`src/rtl/snow64_lar_wb_bridge_pkg.sv`:
```
// Shared types and widths for the LAR write-back bridge.
// Holds the line/address widths used by the LAR file side, the beat index
// type, the serializer FSM state encoding and the queue-depth derived widths.
package PkgSnow64LarWbBridge;

  localparam int LINE_W        = 256;
  localparam int BASE_ADDR_W   = 59;
  localparam int CPU_ADDR_W    = 64;
  localparam int DEFAULT_DEPTH = 4;

  typedef logic [CPU_ADDR_W-1:0] CpuAddr;
  typedef logic [1:0]            LarWbBeatIndex;

  typedef enum logic {
    IDLE = 1'b0,
    SEND = 1'b1
  } LarWbState;

  // Pointer width for a power-of-two queue; a one-entry queue still needs one bit.
  function automatic int lar_wb_ptr_w(input int depth);
    return (depth > 1) ? $clog2(depth) : 1;
  endfunction

  // Count must be able to hold DEPTH itself.
  function automatic int lar_wb_cnt_w(input int depth);
    return $clog2(depth + 1);
  endfunction

endpackage

```
`src/rtl/snow64_lar_wb_bridge_serializer.sv`:
```
// Snow64LarWbSerializer: turns the current head line into four 64-bit beats.
// Ports:
//   clk, rst        clock, asynchronous active-high reset
//   send_d_i        FSM will be in SEND after this edge
//   start_i         restart the beat counter at beat 0 (new head line)
//   line_data_i     next-state head line data
//   base_addr_i     next-state head line base address
//   in_bus_ack      memory accepts the presented beat
//   line_done_o     last beat is being accepted this cycle
//   out_bus_*       registered beat valid / address / data / last
module Snow64LarWbSerializer
  import PkgSnow64LarWbBridge::*;
#(
  parameter int BEAT_WIDTH = 64
) (
  input  logic                   clk,
  input  logic                   rst,
  input  logic                   send_d_i,
  input  logic                   start_i,
  input  logic [LINE_W-1:0]      line_data_i,
  input  logic [BASE_ADDR_W-1:0] base_addr_i,
  input  logic                   in_bus_ack,
  output logic                   line_done_o,
  output logic                   out_bus_req,
  output CpuAddr                 out_bus_addr,
  output logic [BEAT_WIDTH-1:0]  out_bus_data,
  output logic                   out_bus_last
);

  LarWbBeatIndex         beat_q, beat_d;
  logic                  req_q;
  CpuAddr                addr_q, addr_d;
  logic [BEAT_WIDTH-1:0] data_q, data_d;
  logic                  last_q, last_d;

  always_comb begin
    line_done_o = req_q && in_bus_ack && (beat_q == 2'd3);

    beat_d = beat_q;
    if (start_i || !send_d_i) begin
      beat_d = '0;
    end else if (req_q && in_bus_ack) begin
      beat_d = beat_q + 2'd1;
    end

    // Outputs are computed from next-state values so they are valid the
    // cycle the FSM enters SEND; without an ack nothing upstream changes,
    // so the registered beat holds steady.
    addr_d = '0;
    data_d = '0;
    last_d = 1'b0;
    if (send_d_i) begin
      addr_d = {base_addr_i, beat_d, 3'b000};
      data_d = line_data_i[beat_d * BEAT_WIDTH +: BEAT_WIDTH];
      last_d = (beat_d == 2'd3);
    end
  end

  always_ff @(posedge clk or posedge rst) begin
    if (rst) begin
      beat_q <= '0;
      req_q  <= 1'b0;
      addr_q <= '0;
      data_q <= '0;
      last_q <= 1'b0;
    end else begin
      beat_q <= beat_d;
      req_q  <= send_d_i;
      addr_q <= addr_d;
      data_q <= data_d;
      last_q <= last_d;
    end
  end

  assign out_bus_req  = req_q;
  assign out_bus_addr = addr_q;
  assign out_bus_data = data_q;
  assign out_bus_last = last_q;

endmodule

```
`src/rtl/snow64_lar_wb_bridge.sv`:
```
// snow64_lar_wb_bridge: coalescing write-back queue between the LAR file and
// the memory controller. Dirty lines are queued (same-address requests merge
// into a waiting entry) and each line is sent as four beats on a valid/ack bus.
// Ports:
//   clk, rst                   clock, asynchronous active-high reset
//   in_mem_write_req/data/base_addr   one-cycle line write request
//   out_wb_full                all slots valid (LAR file must pause)
//   out_overflow               sticky: a request was dropped
//   out_idle                   queue empty and FSM idle
//   out_bus_req/addr/data/last beat valid, byte address, data, last beat
//   in_bus_ack                 memory accepts the current beat
module snow64_lar_wb_bridge
  import PkgSnow64LarWbBridge::*;
#(
  parameter int DEPTH      = DEFAULT_DEPTH,
  parameter int BEAT_WIDTH = 64
) (
  input  logic                   clk,
  input  logic                   rst,
  input  logic                   in_mem_write_req,
  input  logic [LINE_W-1:0]      in_mem_write_data,
  input  logic [BASE_ADDR_W-1:0] in_mem_write_base_addr,
  output logic                   out_wb_full,
  output logic                   out_overflow,
  output logic                   out_idle,
  output logic                   out_bus_req,
  output CpuAddr                 out_bus_addr,
  output logic [BEAT_WIDTH-1:0]  out_bus_data,
  output logic                   out_bus_last,
  input  logic                   in_bus_ack
);

  localparam int PTR_W = lar_wb_ptr_w(DEPTH);
  localparam int CNT_W = lar_wb_cnt_w(DEPTH);

  logic [DEPTH-1:0]       valid_q, valid_d;
  logic [BASE_ADDR_W-1:0] addr_q [DEPTH];
  logic [BASE_ADDR_W-1:0] addr_d [DEPTH];
  logic [LINE_W-1:0]      data_q [DEPTH];
  logic [LINE_W-1:0]      data_d [DEPTH];
  logic [PTR_W-1:0]       head_q, head_d, tail_q, tail_d, hit_idx;
  logic [CNT_W-1:0]       count_q, count_d;
  LarWbState              state_q, state_d;
  logic                   full_q, ovf_q, idle_q, ovf_d;
  logic                   hit, alloc, drop, pop, start;

  always_comb begin
    // The head is frozen while it is being sent, so it never matches.
    hit     = 1'b0;
    hit_idx = '0;
    for (int i = 0; i < DEPTH; i++) begin
      if (valid_q[i] && (addr_q[i] == in_mem_write_base_addr) &&
          !((state_q == SEND) && (PTR_W'(i) == head_q))) begin
        hit     = 1'b1;
        hit_idx = PTR_W'(i);
      end
    end

    // Fullness uses the pre-edge count: a same-edge pop does not make room.
    alloc = in_mem_write_req && !hit && (count_q != CNT_W'(DEPTH));
    drop  = in_mem_write_req && !hit && (count_q == CNT_W'(DEPTH));
    ovf_d = ovf_q || drop;

    valid_d = valid_q;
    addr_d  = addr_q;
    data_d  = data_q;
    if (pop) begin
      valid_d[head_q] = 1'b0;
    end
    if (in_mem_write_req && hit) begin
      data_d[hit_idx] = in_mem_write_data;
    end
    if (alloc) begin
      valid_d[tail_q] = 1'b1;
      addr_d[tail_q]  = in_mem_write_base_addr;
      data_d[tail_q]  = in_mem_write_data;
    end

    head_d  = pop   ? head_q + PTR_W'(1) : head_q;
    tail_d  = alloc ? tail_q + PTR_W'(1) : tail_q;
    count_d = count_q + CNT_W'(alloc) - CNT_W'(pop);

    state_d = state_q;
    start   = 1'b0;
    case (state_q)
      IDLE: begin
        if (count_q != '0) begin
          state_d = SEND;
          start   = 1'b1;
        end
      end
      SEND: begin
        if (pop) begin
          if (count_d != '0) start = 1'b1;
          else               state_d = IDLE;
        end
      end
      default: state_d = IDLE;
    endcase
  end

  always_ff @(posedge clk or posedge rst) begin
    if (rst) begin
      valid_q <= '0;
      head_q  <= '0;
      tail_q  <= '0;
      count_q <= '0;
      state_q <= IDLE;
      full_q  <= 1'b0;
      ovf_q   <= 1'b0;
      idle_q  <= 1'b1;
    end else begin
      valid_q <= valid_d;
      head_q  <= head_d;
      tail_q  <= tail_d;
      count_q <= count_d;
      state_q <= state_d;
      full_q  <= (count_d == CNT_W'(DEPTH));
      ovf_q   <= ovf_d;
      idle_q  <= (count_d == '0) && (state_d == IDLE);
    end
  end

  // Line storage is qualified by valid_q, so it needs no reset.
  always_ff @(posedge clk) begin
    addr_q <= addr_d;
    data_q <= data_d;
  end

  Snow64LarWbSerializer #(
    .BEAT_WIDTH (BEAT_WIDTH)
  ) u_serializer (
    .clk          (clk),
    .rst          (rst),
    .send_d_i     (state_d == SEND),
    .start_i      (start),
    .line_data_i  (data_d[head_d]),
    .base_addr_i  (addr_d[head_d]),
    .in_bus_ack   (in_bus_ack),
    .line_done_o  (pop),
    .out_bus_req  (out_bus_req),
    .out_bus_addr (out_bus_addr),
    .out_bus_data (out_bus_data),
    .out_bus_last (out_bus_last)
  );

  assign out_wb_full  = full_q;
  assign out_overflow = ovf_q;
  assign out_idle     = idle_q;

endmodule

```
`config.mk`:
```
export PLATFORM = ihp-sg13g2
export DESIGN_NAME = snow64_lar_wb_bridge
export DESIGN_NICKNAME = d
export VERILOG_FILES = /design/src/rtl/snow64_lar_wb_bridge_pkg.sv /design/src/rtl/snow64_lar_wb_bridge_serializer.sv /design/src/rtl/snow64_lar_wb_bridge.sv
export SDC_FILE = /design/constraint.sdc
export NUM_CORES = 2
export LEC_CHECK = 0
export CAP_MARGIN = 40
export CORE_AREA = 20 20 490 680
export DETAILED_ROUTE_END_ITERATION = 16
export DIE_AREA = 0 0 510 700
export DONT_BUFFER_PORTS = 1
export HOLD_SLACK_MARGIN = 0.02
export PLACE_DENSITY = 0.59
export SYNTH_ARGS = -nofsm -noshare
export SYNTH_HDL_FRONTEND = slang
export SYNTH_SLANG_ARGS = --single-unit
```
`constraint.sdc`:
```
create_clock -name clk -period 3.74 [get_ports clk]
set_input_delay 0.187 -clock clk [delete_from_list [all_inputs] [get_ports clk]]
set_output_delay 0.187 -clock clk [all_outputs]
set_load 0.005 [all_outputs]
```
==> results.toml <==
[critical_path]
arrival_ns = 3.69
rr_startpoint = "addr_q[200]$_DFF_P_"
crit_path_max_fanout = 8
timing.critical_path.to_type = "flip-flop"
type_of_the_worst_setup_path = "reg -> reg"
crit_path_max_incr_delay_ns = 0.38
critPathTopFamily = "simple AND/OR/NAND/NOR gates"
rr_endpoint = "u_serializer.out_bus_data[16]$_DFF_PP0_"
cp.buffers_inverters = 5
worst_path_max_delay_cell = "nor4_1"
critPathRequiredTime_ns = 4.05
r2r_cells = 16
reg2reg_setup_slack_ns = 0.36
worstPathCellList = "xor2_1 -> nor4_1 -> nand4_1 -> nor4_2 -> a221oi_1 -> buf_2 -> buf_1 -> nor2_1 -> buf_8 -> buf_1 -> buf_1 -> a221oi_1 -> and4_1 -> a221oi_1 -> a21o_1 -> a21oi_1"
worst_setup_start_kind = "flip-flop"

[floorplan]
floorplan.die.height_um = 700
die-width_um = 510
coreArea_sq_mm = 0.307
n_tap_cell = 0
num_io_pins = 452
floorplan.die_area_sq_mm = 0.357
std_cell_rows = 173
start_util_pct = 45.0

[drt]
drt-pass1-iter-count = 5
drc_errors = 0
vias_per_cell = 6.86
detail_route_antenna_nets = 0
total_wire_length_after_detailed_routing_mm = 405
drt-initial-drc-count = 5132
avgRoutedWirePerCell_um = 43.8
routed-via-count = 63400

[synthesis]
synth_top_flop_cell = "dfrbpq_1"
synth_cell_type_count = 38
ys.warnings.count = 1
postSynthRegisterBits = 1401
synth_area_sq_mm = 0.138
ys_seq_area_share_pct = 49.7
synth.avg_cell_area_sq_um = 19.1
number_of_instances_in_the_synthesized_netlist = 7211

[power]
p_total_uw = 72200
p_leak_uw = 10.2
vdd_drop_max_uv = 9610
power.density_mw_per_mm2 = 448

[clock_network]
clock_tree_from_tritoncts = "built"
clk-insertion-delay-late_ns = 0.45
cts-root-to-sink-buffers = 4
clock_pin_slew_reported_for_the_worst_setup_and_hold_paths_after_clock_tree_synthesis_ns = 0.02
cts_buffers = 225
cts_sinks = 1401
cts-htree-levels = 5
clk_root_buffer_cell = "buf_16"

[place]
place_inst = 8521
dpl_worst_slack_ns = 0.0631
gp_congestion = 0.550
dp_hpwl_mm = 295
io_buffers = 0

[sta]
finalHoldViolCount = 0
max_freq_mhz = 296
final-setup-viol-count = 0
final_period_minus_worst_setup_slack_ns = 3.38
layout_setup_ws_ns = 0.359
period_share_pct = 90.4
fin_tns_setup_ns = 0
worst_max_slew_pin_slew_ns = 0.597
grt_setup_unrepaired = "no"
fin_skew_ns = 0.0206
timing.max_slew.rel_slack_pct = 76.2
drv_slew = 0
drv_fanout = 1

[grt]
grt_first_pass_wirelength_mm = 556
first_global_vias = 61000
globalRouteTotalUtil_pct = 14.1
gr-total-overflow = 0
pin_count_of_the_biggest_net_entering_global_routing = 17
grt_antenna_before_repair = 48

[status]
status = "finished, violations left"
failed_checks = "fanout limit"

[min_path]
worst_hold_path.num_cells = 4
holdCritStartpoint = "in_mem_write_data[46]"
destination_of_the_worst_hold_path = "u_serializer.out_bus_data[46]$_DFF_PP0_"
holdCritPathClass = "in -> reg"

[cells_and_area]
syn_to_final_growth_pct = 16.8
fill_cells = 16700
nets = 9415
layout-drive-gt1-share_pct = 4.96
non_filler_cells_final = 9238

[job]
drv_cap = 0
## through the flow
stage / utilization, % / hold WS (ns) / area [sq um]
6_report: 52.5 / 0.118 / 161000
5_1_grt: 52.4 / 0.0327 / 161000
4_1_cts: 52.3 / 0.0202 / 160000
3_5_place_dp: 46.9 / 0.270 / 144000
3_3_place_gp: 46.9 / 0.268 / 144000
2_1_floorplan: - / 0.260 / 147000
## what timing repair did
item                                    in CTS  in global routing
gates resized for setup                      0                  0
hold buffers                               337                  0
setup buffers                                0                 11
endpoints found under the setup margin       0                 72
hold endpoints to repair                  1380                  0
## per-layer routing
layer	track usage, %	wire (um)
Metal5	0.0114	617
Metal4	2.36	35100
Metal3	20.8	165000
Metal2	34.8	204000
## cell usage after synthesis, types with 119 or more instances
library cell | count | area share [%]
a221oi_1 | 358 | 3.8
or2_1 | 131 | 0.86
nand4_1 | 128 | 1.0
o21ai_1 | 682 | 4.5
buf_1 | 445 | 2.3
nor3_1 | 119 | 0.78
mux2_1 | 1098 | 14
nand2b_1 | 402 | 2.6
buf_2 | 165 | 1.1
nor4_1 | 134 | 1.1
dfrbpq_1 | 1401 | 50
inv_1 | 144 | 0.57
a22oi_1 | 261 | 2.1
a21oi_1 | 164 | 1.1
a21o_1 | 167 | 1.5
buf_8 | 161 | 2.8
nand2_1 | 435 | 2.3
## kinds of logic after synthesis
| family | count (synthesis) | share of synthesized area, % |
|---|---|---|
| multiplexers | 1102 | 14.5 |
| AO/OA/AOI/OAI | 1633 | 12.9 |
| XOR/XNOR | 188 | 1.98 |
| flip-flops | 1401 | 49.7 |
| buffers and inverters | 1045 | 8.47 |
| AND/OR/NAND/NOR | 1840 | 12.4 |
| other | 2 | 0.0105 |
## worst max-delay path by stage
stage	slack, ns	to	cells past startpoint	start
6_report	0.36	u_serializer.out_bus_data[16]$_DFF_PP0_	16	addr_q[200]$_DFF_P_
5_1_grt	0.11	u_serializer.out_bus_data[16]$_DFF_PP0_	14	addr_q[183]$_DFF_P_
4_1_cts	0.07	u_serializer.out_bus_data[5]$_DFF_PP0_	14	u_serializer.out_bus_req$_DFF_PP0_
3_5_place_dp	0.06	u_serializer.out_bus_addr[62]$_DFF_PP0_	12	u_serializer.out_bus_req$_DFF_PP0_
3_3_place_gp	0.05	u_serializer.out_bus_addr[54]$_DFF_PP0_	12	u_serializer.out_bus_req$_DFF_PP0_
2_1_floorplan	0.94	count_q[0]$_DFF_PP0_	1	rst
## cell type report
type	count	area (sq um)	area share, %
Sequential cell	1401	68600	42.6
Clock inverter	1	5.44	0.00338
Inverter	148	816	0.506
Multi-Input combinational cell	4763	57700	35.8
Tie cell	1263	9170	5.68
Clock buffer	242	11000	6.81
Timing Repair Buffer	1294	13200	8.20
Antenna cell	126	686	0.425
## state kept, by name, summed over array words and instances, names as in the netlist, 2 cells and up
signal,cells
u_serializer.out_bus_data,64
count_q,3
head_q,2
valid_q,4
tail_q,2
u_serializer.out_bus_addr,60
data_q,1024
addr_q,236
## report_power, final
| part | internal, uW | switching, uW | total (uW) |
|---|---|---|---|
| Sequential | 30800 | 2740 | 33500 |
| Clock | 9410 | 4840 | 14300 |
| Combinational | 10800 | 13600 | 24400 |
| Total | 51000 | 21200 | 72200 |
## cells in the final DEF, fill, tap and decap left out, types with 4 or more instances in the layout
cell           count
a21o_1           167
a21oi_1          164
a221oi_1         358
a22oi_1          261
and2_1            13
and3_1            27
and4_1            90
antennanp        126
buf_1            816
buf_16           243
buf_2             95
buf_4             18
buf_8             27
dfrbpq_1        1401
dlygate4sd3_1    337
inv_1            145
mux2_1          1098
mux4_1             4
nand2_1          435
nand2_2           50
nand2b_1         402
nand3_1          113
nand4_1          128
nor2_1            90
nor2b_1           89
nor3_1           119
nor4_1           134
nor4_2            12
o21ai_1          682
or2_1            131
tiehi           1260
xnor2_1           73
xor2_1           115
## worst register-to-register path, stage by stage (launching register included)
cell,delay (ns)
dfrbpq_1,0.21
xor2_1,0.15
nor4_1,0.38
nand4_1,0.31
nor4_2,0.30
a221oi_1,0.17
buf_2,0.19
buf_1,0.11
nor2_1,0.12
buf_8,0.12
buf_1,0.19
buf_1,0.24
a221oi_1,0.12
and4_1,0.15
a221oi_1,0.22
a21o_1,0.18
a21oi_1,0.06
Note: power is estimated with default switching activity, not from simulation.
